===== src/rtl/config_loader_pkg.sv =====
`default_nettype none
// ============================================================================
// Module   : config_loader_pkg
// Purpose  : Shared constants and FSM state encoding for the byte-serial
//            configuration loader of the LFSR pixel generator.
// Revision : 1.0 - initial release
// ============================================================================
package config_loader_pkg;

  // Width of the seed and stop words handed to the LFSR.
  localparam int MAX_PIXEL_BITS = 24;

  // Bytes needed to carry one word over the 8-bit input port.
  localparam int NBYTES = (MAX_PIXEL_BITS + 7) / 8;

  // Loader FSM state; exported so the top level can probe it.
  typedef logic [3:0] cfg_state_t;

  localparam cfg_state_t ST_IDLE       = 4'd0;
  localparam cfg_state_t ST_RX_SEED    = 4'd1;
  localparam cfg_state_t ST_ISSUE_SEED = 4'd2;
  localparam cfg_state_t ST_WAIT_SEED  = 4'd3;
  localparam cfg_state_t ST_RX_STOP    = 4'd4;
  localparam cfg_state_t ST_ISSUE_STOP = 4'd5;
  localparam cfg_state_t ST_WAIT_STOP  = 4'd6;
  localparam cfg_state_t ST_DONE       = 4'd7;
  localparam cfg_state_t ST_ERR        = 4'd8;

endpackage : config_loader_pkg
`default_nettype wire


===== src/rtl/config_loader_byte_assembler.sv =====
`default_nettype none
// ============================================================================
// Module   : byte_assembler
// Purpose  : Collects bytes (least significant first) into one word. Holds a
//            byte counter, a synchronous clear and a word-complete flag that
//            fires on the transfer carrying the final byte.
// Revision : 1.0 - initial release
// ============================================================================
module byte_assembler
  import config_loader_pkg::*;
#(
  parameter int WORD_BITS = MAX_PIXEL_BITS,
  parameter int NUM_BYTES = (WORD_BITS + 7) / 8
) (
  input  logic                 clk_i,
  input  logic                 nreset_i,
  input  logic                 clear_i,
  input  logic                 shift_i,
  input  logic [7:0]           byte_i,
  output logic [WORD_BITS-1:0] word_o,
  output logic                 complete_o
);

  localparam int c_cnt_w = $clog2(NUM_BYTES + 1);
  localparam logic [c_cnt_w-1:0] c_last_idx = c_cnt_w'(NUM_BYTES - 1);

  logic [c_cnt_w-1:0]     r_count;
  logic [NUM_BYTES*8-1:0] r_word;
  logic [NUM_BYTES*8-1:0] w_word_next;

  assign complete_o = shift_i && (r_count == c_last_idx);

  // Upper bits of the last byte beyond WORD_BITS are simply not exported.
  assign word_o = r_word[WORD_BITS-1:0];

  // Drop the incoming byte into the lane selected by the byte counter.
  always_comb begin
    w_word_next = r_word;
    for (int k = 0; k < NUM_BYTES; k++) begin
      if (r_count == c_cnt_w'(k)) begin
        w_word_next[k*8 +: 8] = byte_i;
      end
    end
  end

  // Byte counter; wraps to zero once the word is complete.
  always_ff @(posedge clk_i or negedge nreset_i) begin
    if (!nreset_i) begin
      r_count <= '0;
    end else if (clear_i) begin
      r_count <= '0;
    end else if (shift_i) begin
      r_count <= complete_o ? '0 : r_count + 1'b1;
    end
  end

  // Word register; a clear wipes any partially assembled word.
  always_ff @(posedge clk_i or negedge nreset_i) begin
    if (!nreset_i) begin
      r_word <= '0;
    end else if (clear_i) begin
      r_word <= '0;
    end else if (shift_i) begin
      r_word <= w_word_next;
    end
  end

endmodule : byte_assembler
`default_nettype wire


===== src/rtl/config_loader.sv =====
`default_nettype none
// ============================================================================
// Module   : config_loader
// Purpose  : Byte-serial front-end that loads the LFSR seed word and then the
//            stop word, strobing each to the LFSR and waiting for its
//            registered acknowledge, with an acknowledge timeout.
// Revision : 1.0 - initial release
// ============================================================================
module config_loader
  import config_loader_pkg::*;
#(
  // Must be at least 2: the error state appears ACK_TIMEOUT cycles after the
  // strobe, so at least one WAIT cycle is always granted.
  parameter int ACK_TIMEOUT = 4
) (
  input  logic                      clk_i,
  input  logic                      nreset_i,
  input  logic                      start_i,
  input  logic [7:0]                byte_i,
  input  logic                      byte_valid_i,
  output logic                      byte_ready_o,
  output logic                      config_o,
  output logic                      config_rdy_o,
  output logic [MAX_PIXEL_BITS-1:0] config_data_o,
  input  logic                      config_done_i,
  output logic                      busy_o,
  output logic                      done_o,
  output logic                      error_o
);

  localparam int c_tmo_w = $clog2(ACK_TIMEOUT + 1);
  // r_tmo is 0 in the first WAIT cycle (one cycle after the strobe), so the
  // last WAIT cycle allowed is the one where r_tmo == ACK_TIMEOUT-2.
  localparam logic [c_tmo_w-1:0] c_tmo_last = c_tmo_w'(ACK_TIMEOUT - 2);

  cfg_state_t         r_state;
  cfg_state_t         w_state_next;
  logic [c_tmo_w-1:0] r_tmo;

  logic w_in_rx;
  logic w_in_wait;
  logic w_idle_like;
  logic w_start_ok;
  logic w_shift;
  logic w_clear;
  logic w_word_done;
  logic w_tmo_expire;

  assign w_in_rx      = (r_state == ST_RX_SEED)   || (r_state == ST_RX_STOP);
  assign w_in_wait    = (r_state == ST_WAIT_SEED) || (r_state == ST_WAIT_STOP);
  assign w_idle_like  = (r_state == ST_IDLE) || (r_state == ST_DONE) || (r_state == ST_ERR);
  assign w_start_ok   = start_i && w_idle_like;
  assign w_shift      = byte_valid_i && w_in_rx;
  assign w_tmo_expire = w_in_wait && !config_done_i && (r_tmo == c_tmo_last);

  // The assembler is shared: wiped in IDLE, on any accepted start, and once
  // the seed word has been acknowledged.
  assign w_clear = (r_state == ST_IDLE) || w_start_ok
                || ((r_state == ST_WAIT_SEED) && config_done_i);

  byte_assembler #(
    .WORD_BITS (MAX_PIXEL_BITS),
    .NUM_BYTES (NBYTES)
  ) u_byte_assembler (
    .clk_i      (clk_i),
    .nreset_i   (nreset_i),
    .clear_i    (w_clear),
    .shift_i    (w_shift),
    .byte_i     (byte_i),
    .word_o     (config_data_o),
    .complete_o (w_word_done)
  );

  // Next-state decode for the load sequence.
  always_comb begin
    w_state_next = r_state;
    case (r_state)
      ST_IDLE, ST_DONE, ST_ERR: if (start_i) w_state_next = ST_RX_SEED;
      ST_RX_SEED:    if (w_word_done) w_state_next = ST_ISSUE_SEED;
      ST_ISSUE_SEED: w_state_next = ST_WAIT_SEED;
      ST_WAIT_SEED: begin
        if (config_done_i)     w_state_next = ST_RX_STOP;
        else if (w_tmo_expire) w_state_next = ST_ERR;
      end
      ST_RX_STOP:    if (w_word_done) w_state_next = ST_ISSUE_STOP;
      ST_ISSUE_STOP: w_state_next = ST_WAIT_STOP;
      ST_WAIT_STOP: begin
        if (config_done_i)     w_state_next = ST_DONE;
        else if (w_tmo_expire) w_state_next = ST_ERR;
      end
      default:       w_state_next = ST_IDLE;
    endcase
  end

  // State register.
  always_ff @(posedge clk_i or negedge nreset_i) begin
    if (!nreset_i) r_state <= ST_IDLE;
    else           r_state <= w_state_next;
  end

  // Acknowledge timeout counter: zero outside WAIT, counts unacknowledged cycles.
  always_ff @(posedge clk_i or negedge nreset_i) begin
    if (!nreset_i)          r_tmo <= '0;
    else if (!w_in_wait)    r_tmo <= '0;
    else if (!config_done_i) r_tmo <= r_tmo + 1'b1;
  end

  // All outputs are pure state decodes, so no input reaches an output
  // combinationally.
  assign byte_ready_o = w_in_rx;
  assign config_rdy_o = (r_state == ST_ISSUE_SEED) || (r_state == ST_ISSUE_STOP);
  assign config_o     = (r_state == ST_RX_STOP) || (r_state == ST_ISSUE_STOP)
                     || (r_state == ST_WAIT_STOP) || (r_state == ST_DONE);
  assign busy_o       = !w_idle_like;
  assign done_o       = (r_state == ST_DONE);
  assign error_o      = (r_state == ST_ERR);

endmodule : config_loader
`default_nettype wire


===== config.mk =====
export PLATFORM = ihp-sg13g2
export DESIGN_NAME = config_loader
export DESIGN_NICKNAME = d
export VERILOG_FILES = /design/src/rtl/config_loader_pkg.sv /design/src/rtl/config_loader_byte_assembler.sv /design/src/rtl/config_loader.sv
export SDC_FILE = /design/constraint.sdc
export NUM_CORES = 1
export LEC_CHECK = 0
export BUFFER_PORTS_ARGS = -buffer_cell sg13g2_buf_2
export CAP_MARGIN = 5
export CORE_MARGIN = 22
export CORE_UTILIZATION = 35
export DETAILED_ROUTE_END_ITERATION = 8
export GPL_ROUTABILITY_DRIVEN = 0
export GPL_TIMING_DRIVEN = 0
export PLACE_DENSITY = 0.66
export SLEW_MARGIN = 10
export SYNTH_ARGS = -nofsm -noshare
export SYNTH_HDL_FRONTEND = slang
export SYNTH_SLANG_ARGS = --single-unit
export TNS_END_PERCENT = 10

===== constraint.sdc =====
create_clock -name clk_i -period 1.25 [get_ports clk_i]
set_input_delay 0.125 -clock clk_i [delete_from_list [all_inputs] [get_ports clk_i]]
set_output_delay 0.125 -clock clk_i [all_outputs]
set_load 0.02 [all_outputs]

==> results.md, run 1 <==
- The internal power is 3.09 mW.
- The startpoint kind of the worst setup timing path is a register.
- The number of max-fanout violations in the final report is 0.
- The worst setup path is of the register to primary output kind.
- For this run, the top clock speed supported by timing is 0.844 GHz.
- At the worst endpoint, the required time is 1.12 ns.
- After detailed routing, the number of vias per cell comes to 5.72.
- The total count of max-transition violations in the final report was 0.
- The largest driver fanout on the critical path is 8.
- Of the total power, registers draw 0.446.
- In this run the mean area of a mapped cell was 17.4 µm².
- Headroom to the max-slew limit came out at 0.902.
- The clock arrives with approximately 0.0037 ns of skew.
- The number of sinks on the clock net is 33.
- In this run the remaining antenna-violating nets after routing total 0.
- The number of cells on the worst reg-to-reg path is 8.
- The filler cells instantiated in the layout total 512.
- The worst register-to-register path begins at r_state[2]$_DFFE_PN0P_.
- Clock latency on the worst-skew pair, taken at its later pin, is around 0.22 ns.
- The capture instance of the worst register-to-register path is u_byte_assembler.word_o[9]$_DFFE_PN0P_.
- The vertical die dimension is 138 µm.
- The count of input and output buffers is 42.
- After detailed routing, the average wire length per cell comes to 25.7 µm.
- The most used flip-flop cell after synthesis is dfrbpq_1.
- The path category of the worst min-delay check is primary input to register.
- The total standard cell area after synthesis is 3110 µm².
- After synthesis, the most frequently instantiated cells are dfrbpq_1, nand2_1, o21ai_1.
- During I/O placement, the number of pins put on the boundary was 43.
- The placed instances occupy a cell area of around 3600 µm².
- The layout overhead on the synthesized area is 28.0%.
- For this run, the total global-route usage over all layers was measured as 0.0482.
- The initial cell density of the core is 0.364.
- The total of hold buffers inserted after clock tree synthesis is 0.
- The CTS tree is built.
- The worst endpoint data arrival time is 1.06 ns.
- The biggest area contributor in the post-synthesis netlist is dfrbpq_1.
- The kind of end point of the critical path is a primary output.
- Sorting the synthesized cells by area gives the leading types as dfrbpq_1, nand2_1, mux2_1, o21ai_1, nor2b_1.
- Buffers inserted during clock tree synthesis total 9.
- The first global-routing pass estimated around 10000 µm of wire.
- Summed over all layers, the routed wires come to ~6700 µm.
- The number of antenna diodes is 0.
- After detailed routing, the number of remaining DRC violations is 0.
- The floorplan step defined a die boundary enclosing 19100 µm².
- The fraction of the core area covered by cells at the end of the flow is 0.466.
- The number of design-rule violations left by the first detailed-router iteration is 93.
- In the final layout, the share of cells above drive strength 1 is 0.310.
- The maximum buffer depth of the clock tree is 2.
- The register-to-register path setup slack is 0.08 ns.
- The critical path starts at r_state[0]$_DFFE_PN0P_.
- VDD sags by at most 15.7 mV.
- At the end of the flow, the number of nets in the layout was 269.
- The minimum clock period after layout is 1.18 ns.
- The pin count of the biggest net entering global routing is 9.
- The vias after detailed routing is 1493.
- The distinct cell type count after synthesis is 26.
- Clock-pin slew was measured on the worst setup and hold paths at 0.04 ns.
- The initial antenna violation count came to 0.
- The run finished with clean final reports.
- The number of global-route vias before repair is 1522.
- The share of Yosys cell area claimed by the top area cell type is 0.520.
- For the pin with the worst max-slew slack, the measured transition is ~0.25 ns.
- Of the total power, combinational logic draws 0.427.
- Row generation in the floorplan step produced 24 rows.
- In this run the worst setup path terminates at config_rdy_o.
- The analysis attributes to cell leakage a power of 310 nW.
- Of the synthesized area, sequential elements account for 0.520.
- The finished cells cover between 3000 and 4000 µm².
- After floorplanning, the core was sized to cover roughly 8500 µm².
- By instance count, the leading cell after synthesis is dfrbpq_1.
- In the synthesized netlist, the number of instances is 179.
- The final setup violation count is 0.
- The synthesized flop and latch total is 33.
- The tree is rooted in a buf_4.
- The number of iterations in the first detailed-routing pass is 4.
- The part of the total power dissipated in the clock network is 0.127.
- Setup repair after global routing left no endpoint under its margin.
- During tapcell insertion the tool placed 0 well taps.
- For this run, the number of Yosys warnings is 1.
- Global routing finished with a remaining overflow of 0.
- The share of the clock period used by the worst path is 0.948.
- The proportion of total power due to net switching is 0.292.
- For this design the total switching power over the nets is 1.28 mW.
- For this design the ratio of total power to cell area is between 1000 and 1500 nW/µm².
- The H-tree was split into 3 levels.
- The number of maximum-capacitance constraint violations is 0.
- The HPWL after detailed placement is 4900 µm.
- The number of hold violations in the final report is 0.
- Synthesis produced a netlist with a net count of 192.
- The floorplan die width is 138 µm.
## registers in the layout, summed over array words and instances (netlist names)
signal	count
r_state	4
r_tmo	3
u_byte_assembler.r_count	2
u_byte_assembler.word_o	24
## stage by stage
step | TNS [ns] | setup WS [ns] | hold slack (ns) | power [mW] | std cells
2_1_floorplan | 0 | 0.0792 | 0.220 | 3.05 | 179
3_5_place_dp | -5.42 | -0.312 | 0.288 | 3.56 | 235
6_report | 0 | 0.0654 | 0.0783 | 4.37 | 261
3_3_place_gp | 0 | 0.0359 | 0.282 | 3.50 | 221
4_1_cts | 0 | 0.00209 | 0.0694 | 4.24 | 257
5_1_grt | 0 | 0.000165 | 0.0588 | 4.59 | 261
## what timing repair did
action / in CTS / in global routing
hold endpoints to repair: 0 / 0
pin swaps: 3 / 4
setup buffers: 6 / 4
gates resized for setup: 14 / 18
cloned: 0 / 0
endpoints found under the setup margin: 30 / 24
## placed cells by master (no fill, tap or decap)
master	count
a21oi_1	14
xor2_1	2
mux2_1	10
dfrbpq_2	2
buf_8	11
xnor2_1	1
nor2b_1	16
buf_1	15
nand2b_1	12
or2_1	2
and2_1	4
a22oi_1	1
nand2_2	2
buf_2	48
and4_1	2
nand3b_1	2
buf_4	14
o21ai_1	17
and2_2	1
nand4_1	2
nor2_1	4
nand2_1	26
a221oi_1	2
a21oi_2	1
a21o_1	2
nor3_2	1
nand3_1	3
inv_1	10
nor2_2	1
dfrbpq_1	31
nor3_1	2
## power by group through the flow
stage	Combinational, mW	Clock [mW]	Sequential, mW
final	1.86	0.554	1.95
after global routing	2.01	0.607	1.97
after CTS	1.73	0.567	1.94
after detailed placement	1.61	0	1.96
after global placement	1.54	0	1.95
after floorplan	0.990	0	2.06
## kinds of logic (layout without fill, tap and decap cells)
group,count (synthesis),after routing,synth area share
compound gates,37,37,0.114
simple gates,80,80,0.223
buf+inv,16,98,0.0701
mux,10,10,0.0584
xor+xnor,3,3,0.0140
flops,33,33,0.520
## critical path, stage by stage (launching register included)
cell	delay (ns)
dfrbpq_2	0.21
buf_1	0.11
buf_4	0.12
and2_1	0.10
a21o_1	0.11
nor2b_1	0.09
buf_2	0.11
## layer usage
layer / routed length [µm] / track usage
Metal5: 0 / 0
Metal4: 80 / 0
Metal3: 2760 / 0.0694
Metal2: 3870 / 0.131
## worst min-delay path by stage
| stage | from | depth (start not counted) | endpoint |
|---|---|---|---|
| after floorplan | nreset_i | 0 | r_state[0]$_DFFE_PN0P_ |
| after global placement | u_byte_assembler.word_o[13]$_DFFE_PN0P_ | 2 | u_byte_assembler.word_o[13]$_DFFE_PN0P_ |
| after detailed placement | u_byte_assembler.word_o[9]$_DFFE_PN0P_ | 2 | u_byte_assembler.word_o[9]$_DFFE_PN0P_ |
| after CTS | byte_i[6] | 3 | u_byte_assembler.word_o[14]$_DFFE_PN0P_ |
| after global routing | byte_i[6] | 3 | u_byte_assembler.word_o[14]$_DFFE_PN0P_ |
| final | byte_i[6] | 3 | u_byte_assembler.word_o[14]$_DFFE_PN0P_ |
## final cells by class
cell class	instances	area, µm²	share of cell area
buffer	13	203	0.0511
clock buffer	9	131	0.0329
clock inverter	7	38.1	0.00958
inverter	3	16.3	0.00411
multi-input combinational	130	1290	0.325
sequential	33	1620	0.408
timing repair buffer	66	673	0.169
Power figures use the tool's default switching activity.
==> run 2, diff against run 1 <==
Settings changed: CORE_UTILIZATION 35 to 54, PLACE_DENSITY 0.66 to 0.91.
Clock period 1.25 ns to 1.1 ns, I/O delays scaled along.
==> results.md, run 2 (synthesized netlist as in run 1, its figures left out) <==
- The HPWL after detailed placement is 4700 µm (-4.0%).
- The site row count was 19 (-21%).
- The number of global-route vias before repair came to 1669 (+9.7%).
- The part of the total power dissipated in the clock network came to 0.117 (-0.010).
- The vias after detailed routing came to 1717 (+15%).
- The final non-filler cell area is 4220 µm² (+6.2%).
- The count of boundary I/O pins came to 43 (unchanged).
- The reg-to-reg startpoint is r_state[2]$_DFFE_PN0P_.
- The number of maximum-capacitance constraint violations is 0 (unchanged).
- The internal power is 3.69 mW (+19%).
- The die area was 14400 µm² (-25%).
- Static timing analysis puts the maximum clock frequency at 0.795 GHz.
- The startpoint-to-endpoint class of the critical path is register to register.
- The most congested layer reported by global routing is Metal2.
- The flow ran to the end, but the final reports show violations.
- The most critical setup path has its endpoint at u_byte_assembler.word_o[6]$_DFFE_PN0P_.
- The final routed wirelength across all metal layers came to 8080 µm (+20%).
- The remaining antenna violation count after routing is 0 (unchanged).
- In the layout the commonest cells are buf_2, dfrbpq_1, buf_1, nand2_1, o21ai_1.
- The CTS tree is built.
- The delay of the slowest cell on the worst path is 0.27 ns (+0.06 ns).
- The number of iterations in the first detailed-routing pass came to 4 (unchanged).
- Setup repair after global routing could not meet its margin everywhere.
- The worst reg-to-reg path cell count is 6 (-2).
- The core area is 5410 µm² (-37%).
- The total global routing track utilization came to 0.0743 (+0.0261).
- Traced cell by cell, the critical path runs through xor2_1, nand4_1, buf_4, buf_16, mux2_1, nor2b_1.
- The fraction of Metal2 tracks used by global routing is 0.195 (+0.0635).
- The headroom to the max-slew limit is 0.896 (-0.00641).
- The worst path required time came to 1.19 ns (+0.07 ns).
- The library cell contributing the largest single delay on the critical path is xor2_1.
- The clock-pin slew on the worst setup and hold paths is 0.04 ns (about the same).
- The number of antenna diodes is 0 (unchanged).
- The number of hold violations in the final report is 0 (unchanged).
- The net total in the final layout came to 274 (+1.9%).
- The largest driver fanout on the critical path is 8 (unchanged).
- The Metal3 usage is 0.108 (+0.0389).
- The fraction of power consumed by sequential logic is 0.423 (-0.023).
- The fraction of final layout cells with drive strength greater than 1 is 0.368 (+0.0581).
- The final worst setup slack is -0.158 ns (-0.223 ns).
- The number of placed instances with taps included is 235 (unchanged).
- The remaining routing DRC violations came to 0 (unchanged).
- The total of hold buffers inserted after clock tree synthesis is 0 (unchanged).
- The most frequent standard cell in the layout excluding fill and tap cells is buf_2.
- The initial cell density of the core came to 0.574 (+0.210).
- The number of tap cells added at floorplan is 0 (unchanged).
- The most critical setup path has its startpoint at r_state[2]$_DFFE_PN0P_.
- The proportion of total power due to net switching is 0.310 (+0.0181).
- The floorplan die width is 120 µm (-13%).
- The clock skew after layout is 0.00620 ns (+0.00249 ns).
- The number of max-fanout violations in the final report came to 0 (unchanged).
- The relative contribution of combinational cells to total power is 0.460 (+0.033).
- The initial antenna violation count is 0 (unchanged).
- The vertical die dimension came to 120 µm (-13%).
- STA classifies the critical path endpoint as a register.
- The total leakage power was 118 nW (-62%).
- The worst endpoint data arrival time is 1.34 ns (+0.28 ns).
- The total count of max-transition violations in the final report is 0 (unchanged).
- The fill cell instance count of the final layout was 190 (-63%).
- The register-to-register path setup slack is -0.16 ns (-0.24 ns).
- The checks that failed: negative setup slack.
- The layout overhead on the synthesized area is 35.9%.
- Of the available clock period, the critical path in the final layout requires 1.14.
- The cell area after placement is 3590 µm² (+0.15%).
- The residual overflow from global routing is 0 (unchanged).
- In this run the worst hold path is classified as primary input to register.
- The transition time at the pin with the least slew margin is 0.261 ns (+0.0161 ns).
- The power density over the cells is 1270 nW/µm² (+15%).
- The first-pass GRT wire length came to 11500 µm (+15%).
- The average routed wire per standard cell came to 30.4 µm (+18%).
- The count of input and output buffers is 42 (unchanged).
- The final setup violation count is 36 (+36).
- The clock latency on the worst-skew pair is 0.22 ns (about the same).
- The total number of H-tree levels is 3 (unchanged).
- The number of sinks on the clock net is 33 (unchanged).
- The largest vdd supply drop was 8.85 mV (-44%).
- The capture instance of the worst register-to-register path is u_byte_assembler.word_o[6]$_DFFE_PN0P_.
- The worst path in the final design needs a cycle of 1.26 ns, including I/O delays and setup.
- The Metal4 track demand over resource is 0.00638 (+0.00638).
- The filler-free cell count of the finished design came to 266 (+1.9%).
- The cell chosen for the clock root is buf_4.
- The flip-flop count of the largest register, all copies and words added is 24 (unchanged).
- The pin count of the biggest net entering global routing is 9 (unchanged).
- STA classifies the critical path startpoint as a register.
- The maximum buffer depth of the clock tree came to 2 (unchanged).
- The number of design-rule violations left by the first detailed-router iteration was 131 (+41%).
- The average vias per placed instance is 6.45 (+13%).
- The setup TNS is -2.85 ns (-2.85 ns).
- The number of buffers created by CTS is 9 (unchanged).
- The switching power is 1.66 mW (+30%).
run 2: cell types whose count changed in the layout (fill, tap and decap cells not counted), moves of 3 or more:
cell,change
buf_1,+3
a21oi_1,-3
a21oi_2,+3
nand2_2,+9
nand2_1,-9
buf_16,+4
run 2: layer usage:
metal	wire (µm)	vias up
Metal4	751	2
Metal2	4130	810
Metal5	3	-
Metal1	-	797
Metal3	3200	108
run 2: area by class of cell:
class                      count  area, µm²  area share
timing repair buffer          73        831       0.197
clock buffer                   9        131      0.0309
buffer                        11        230      0.0546
multi-input combinational    130       1350       0.321
inverter                       3       18.1     0.00430
sequential                    33       1620       0.384
clock inverter                 7       38.1     0.00902
run 2: worst max-delay path, delay by kind of cell (launching register included):
family        cells  cell delay [ns]
buf+inv           2             0.20
xor+xnor          1             0.27
mux               1             0.14
flops             1             0.23
simple gates      2             0.29
run 2: power groups by stage:
stage | clock network, mW | logic [mW] | registers (mW)
floorplan | 0 | 1.13 | 2.34
global placement | 0 | 1.73 | 2.22
detailed placement | 0 | 1.81 | 2.23
CTS | 0.608 | 2.29 | 2.22
global route | 0.671 | 2.62 | 2.29
finish | 0.625 | 2.46 | 2.26
run 2: per-stage QoR:
| step | setup slack, ns | util | hold slack (ns) | total power [mW] |
|---|---|---|---|---|
| after CTS | -0.0628 | 0.763 | 0.0594 | 5.12 |
| after global routing | -0.211 | 0.780 | 0.0525 | 5.58 |
| after global placement | -0.0983 | 0.645 | 0.281 | 3.95 |
| after floorplan | 0.00229 | - | 0.205 | 3.47 |
| final | -0.158 | 0.780 | 0.0582 | 5.35 |
| after detailed placement | -0.422 | 0.664 | 0.287 | 4.05 |
run 2: how the worst min path moves through the flow:
stage / start / endpoint / slack [ns] / depth (start not counted)
final: byte_i[3] / u_byte_assembler.word_o[11]$_DFFE_PN0P_ / 0.06 / 3
after global routing: byte_i[3] / u_byte_assembler.word_o[11]$_DFFE_PN0P_ / 0.05 / 3
after CTS: byte_i[6] / u_byte_assembler.word_o[14]$_DFFE_PN0P_ / 0.06 / 3
after detailed placement: u_byte_assembler.word_o[9]$_DFFE_PN0P_ / u_byte_assembler.word_o[9]$_DFFE_PN0P_ / 0.29 / 2
after global placement: u_byte_assembler.word_o[12]$_DFFE_PN0P_ / u_byte_assembler.word_o[12]$_DFFE_PN0P_ / 0.28 / 2
after floorplan: byte_i[5] / u_byte_assembler.word_o[21]$_DFFE_PN0P_ / 0.20 / 2
run 2: repair_timing:
| action | 4_1_cts | 5_1_grt |
|---|---|---|
| pin swaps | 8 | 12 |
| endpoints found under the setup margin | 33 | 37 |
| setup buffers | 15 | 3 |
| gates resized for setup | 37 | 24 |
==> run 3, diff against run 2 <==
Settings changed: CORE_UTILIZATION 54 to 58, PLACE_DENSITY 0.91 to 0.95.
Clock period 1.1 ns to 1.6 ns, I/O delays scaled along.
==> results.md, run 3 (synthesized netlist as in run 1, its figures left out) <==
- The endpoint identified for the worst register-to-register timing path is u_byte_assembler.word_o[14]$_DFFE_PN0P_.
- The initial antenna violation count is 0 (unchanged).
- The first-pass GRT wire length is 9780 µm (-15%).
- The number of iterations in the first detailed-routing pass is 4 (unchanged).
- The layout overhead on the synthesized area is 21.6%.
- The path category of the worst min-delay check is primary input to register.
- The number of max-fanout violations in the final report is 0 (unchanged).
- The proportion of total power due to net switching is 0.298 (-0.0121).
- STA classifies the critical path startpoint as a register.
- The number of antenna diodes is 0 (unchanged).
- The fraction of final layout cells with drive strength greater than 1 came to 0.254 (-0.114).
- In this run the clock root is driven by a buf_4.
- The site row count was 19 (unchanged).
- The share of the clock period used by the worst path is 0.907 (-0.237).
- The CTS tree is built.
- The number of maximum-capacitance constraint violations is 0 (unchanged).
- The cell area after placement is 3600 µm² (about the same).
- The register cell area after layout is 1620 µm² (-0.22%).
- The number of sinks on the clock net is 33 (unchanged).
- In this run the worst setup path begins at r_state[1]$_DFFE_PN0P_.
- The remaining antenna violation count after routing is 0 (unchanged).
- The switching power is 0.955 mW (-42%).
- The total number of H-tree levels came to 3 (unchanged).
- The vertical die dimension was 117 µm (-2.2%).
- The average vias per placed instance is 5.94 (-7.9%).
- The setup TNS is 0 ns (+2.85 ns).
- The capturing instance or port of the critical path is u_byte_assembler.word_o[14]$_DFFE_PN0P_.
- The count of boundary I/O pins was 43 (unchanged).
- The internal power is 2.25 mW (-39%).
- The area used by multi-input combinational logic is 1280 µm² (-5.2%).
- The final routed wirelength across all metal layers is 6390 µm (-21%).
- The HPWL after detailed placement came to 4840 µm (+3.0%).
- The run finished with clean final reports.
- The headroom to the max-slew limit is 0.889 (-0.00678).
- The clock skew after layout came to 0.00626 ns (+0.0000624 ns).
- The largest driver fanout on the critical path came to 8 (unchanged).
- The vias after detailed routing is 1498 (-13%).
- The total count of max-transition violations in the final report is 0 (unchanged).
- The final non-filler cell area came to 3780 µm² (-11%).
- Leaving out fill and tap cells, the most frequent cell in the layout is buf_2.
- The worst endpoint data arrival time is 1.55 ns (+0.21 ns).
- The pin count of the biggest net entering global routing came to 9 (unchanged).
- The transition time at the pin with the least slew margin came to 0.278 ns (+0.0170 ns).
- The core area is 5240 µm² (-3.2%).
- The floorplan die width was 117 µm (-2.2%).
- The initial cell density of the core came to 0.593 (+0.0189).
- Setup repair after global routing left no endpoint under its margin.
- The power density over the cells is 850 nW/µm² (-33%).
- The register-to-register path setup slack is 0.15 ns (+0.31 ns).
- The kind of end point of the critical path is a register.
- The number of tap cells added at floorplan was 0 (unchanged).
- The library cells used most frequently in the layout, excluding fill and tap cells, are buf_2, dfrbpq_1, nand2_1, buf_1, o21ai_1.
- The total leakage power is 123 nW (+4.3%).
- The number of design-rule violations left by the first detailed-router iteration came to 80 (-39%).
- The clock latency on the worst-skew pair is 0.22 ns (about the same).
- The fill cell instance count of the final layout came to 209 (+10%).
- The clock-pin slew on the worst setup and hold paths is 0.04 ns (about the same).
- The net total in the final layout is 260 (-5.1%).
- The number of global-route vias before repair came to 1498 (-10%).
- By startpoint and endpoint, the worst setup path is classified as register to register.
- The worst path required time came to 1.70 ns (+0.51 ns).
- The count of input and output buffers was 42 (unchanged).
- The maximum achievable frequency is 0.689 GHz (-13%).
- The number of buffers created by CTS is 9 (unchanged).
- The average routed wire per standard cell came to 25.3 µm (-17%).
- The relative contribution of combinational cells to total power was 0.391 (-0.069).
- The residual overflow from global routing is 0 (unchanged).
- The final setup violation count is 0 (-100%).
- The worst reg-to-reg path cell count was 9 (+3).
- The largest vdd supply drop is 23.1 mV (+160%).
- The minimum clock period after layout was 1.45 ns (+0.193 ns).
- The maximum buffer depth of the clock tree is 2 (unchanged).
- The part of the total power dissipated in the clock network is 0.133 (+0.016).
- The worst register-to-register path begins at r_state[1]$_DFFE_PN0P_.
- The number of hold violations in the final report is 0 (unchanged).
- The remaining routing DRC violations is 0 (unchanged).
- The fraction of power consumed by sequential logic is 0.476 (+0.053).
- The flip-flop count of the largest register, all copies and words added is 24 (unchanged).
- The total global routing track utilization is 0.0666 (-0.00772).
- The die area was 13700 µm² (-4.4%).
run 3: cell count changes in the layout (fill, tap and decap cells not counted), moves of 2 or more:
| cell | change |
|---|---|
| buf_2 | -2 |
| nand2_1 | +10 |
| a21oi_2 | -4 |
| buf_4 | -2 |
| a21oi_1 | +4 |
| buf_8 | -6 |
| nand2_2 | -10 |
| dfrbpq_2 | -2 |
| dfrbpq_1 | +2 |
| buf_16 | -4 |
run 3: per-layer routing:
layer | global-route usage | wire [µm] | up-vias
Metal1 | - | - | 771
Metal5 | 0 | 0 | -
Metal2 | 0.182 | 3430 | 663
Metal3 | 0.0918 | 2530 | 64
Metal4 | 0.00557 | 426 | 0
run 3: metrics by stage:
stage | hold slack, ns | std cells | setup WS, ns | utilization | power, mW
floorplan | 0.255 | 179 | 0.429 | - | 2.38
detailed placement | 0.287 | 236 | 0.0608 | 0.686 | 2.79
CTS | 0.105 | 252 | 0.0461 | 0.718 | 3.21
global route | 0.102 | 252 | 0.0752 | 0.721 | 3.37
global placement | 0.281 | 221 | 0.419 | 0.666 | 2.70
finish | 0.118 | 252 | 0.149 | 0.721 | 3.21
run 3: what timing repair did:
item                                    4_1_cts  5_1_grt
endpoints found under the setup margin        0       14
setup buffers                                 0        0
hold buffers                                  0        0
resized for setup                             0        2
run 3: cell type report:
| type | count | share of cell area |
|---|---|---|
| clock buffers | 9 | 0.0346 |
| plain buffers | 13 | 0.0533 |
| repair buffers | 57 | 0.130 |
| multi-input cells | 130 | 0.340 |
| flip-flops and latches | 33 | 0.428 |
| inverters | 3 | 0.00432 |
| clock inverters | 7 | 0.0101 |
run 3: power groups by stage:
stage | clock network [mW] | registers [mW] | logic (mW)
4_1_cts | 0.431 | 1.53 | 1.25
6_report | 0.428 | 1.53 | 1.25
2_1_floorplan | 0 | 1.61 | 0.774
3_5_place_dp | 0 | 1.54 | 1.25
5_1_grt | 0.466 | 1.54 | 1.37
3_3_place_gp | 0 | 1.52 | 1.18
run 3: how the worst min path moves through the flow:
stage                                                  from                                       to  slack (ns)  cells after the start
finish                                            byte_i[7]  u_byte_assembler.word_o[15]$_DFFE_PN0P_        0.12                      3
global route                                      byte_i[7]  u_byte_assembler.word_o[15]$_DFFE_PN0P_        0.10                      3
floorplan                                         byte_i[5]  u_byte_assembler.word_o[21]$_DFFE_PN0P_        0.25                      2
global placement     u_byte_assembler.word_o[8]$_DFFE_PN0P_   u_byte_assembler.word_o[8]$_DFFE_PN0P_        0.28                      2
detailed placement  u_byte_assembler.word_o[10]$_DFFE_PN0P_  u_byte_assembler.word_o[10]$_DFFE_PN0P_        0.29                      2
CTS                                               byte_i[7]  u_byte_assembler.word_o[15]$_DFFE_PN0P_        0.11                      3
run 3: critical path: stages, from the launching register on:
cell and delay (ns):
dfrbpq_1 0.18, buf_4 0.08, buf_1 0.17, and2_1 0.17
a21oi_1 0.08, o21ai_1 0.12, buf_4 0.17, buf_8 0.09
buf_1 0.18, o21ai_1 0.10
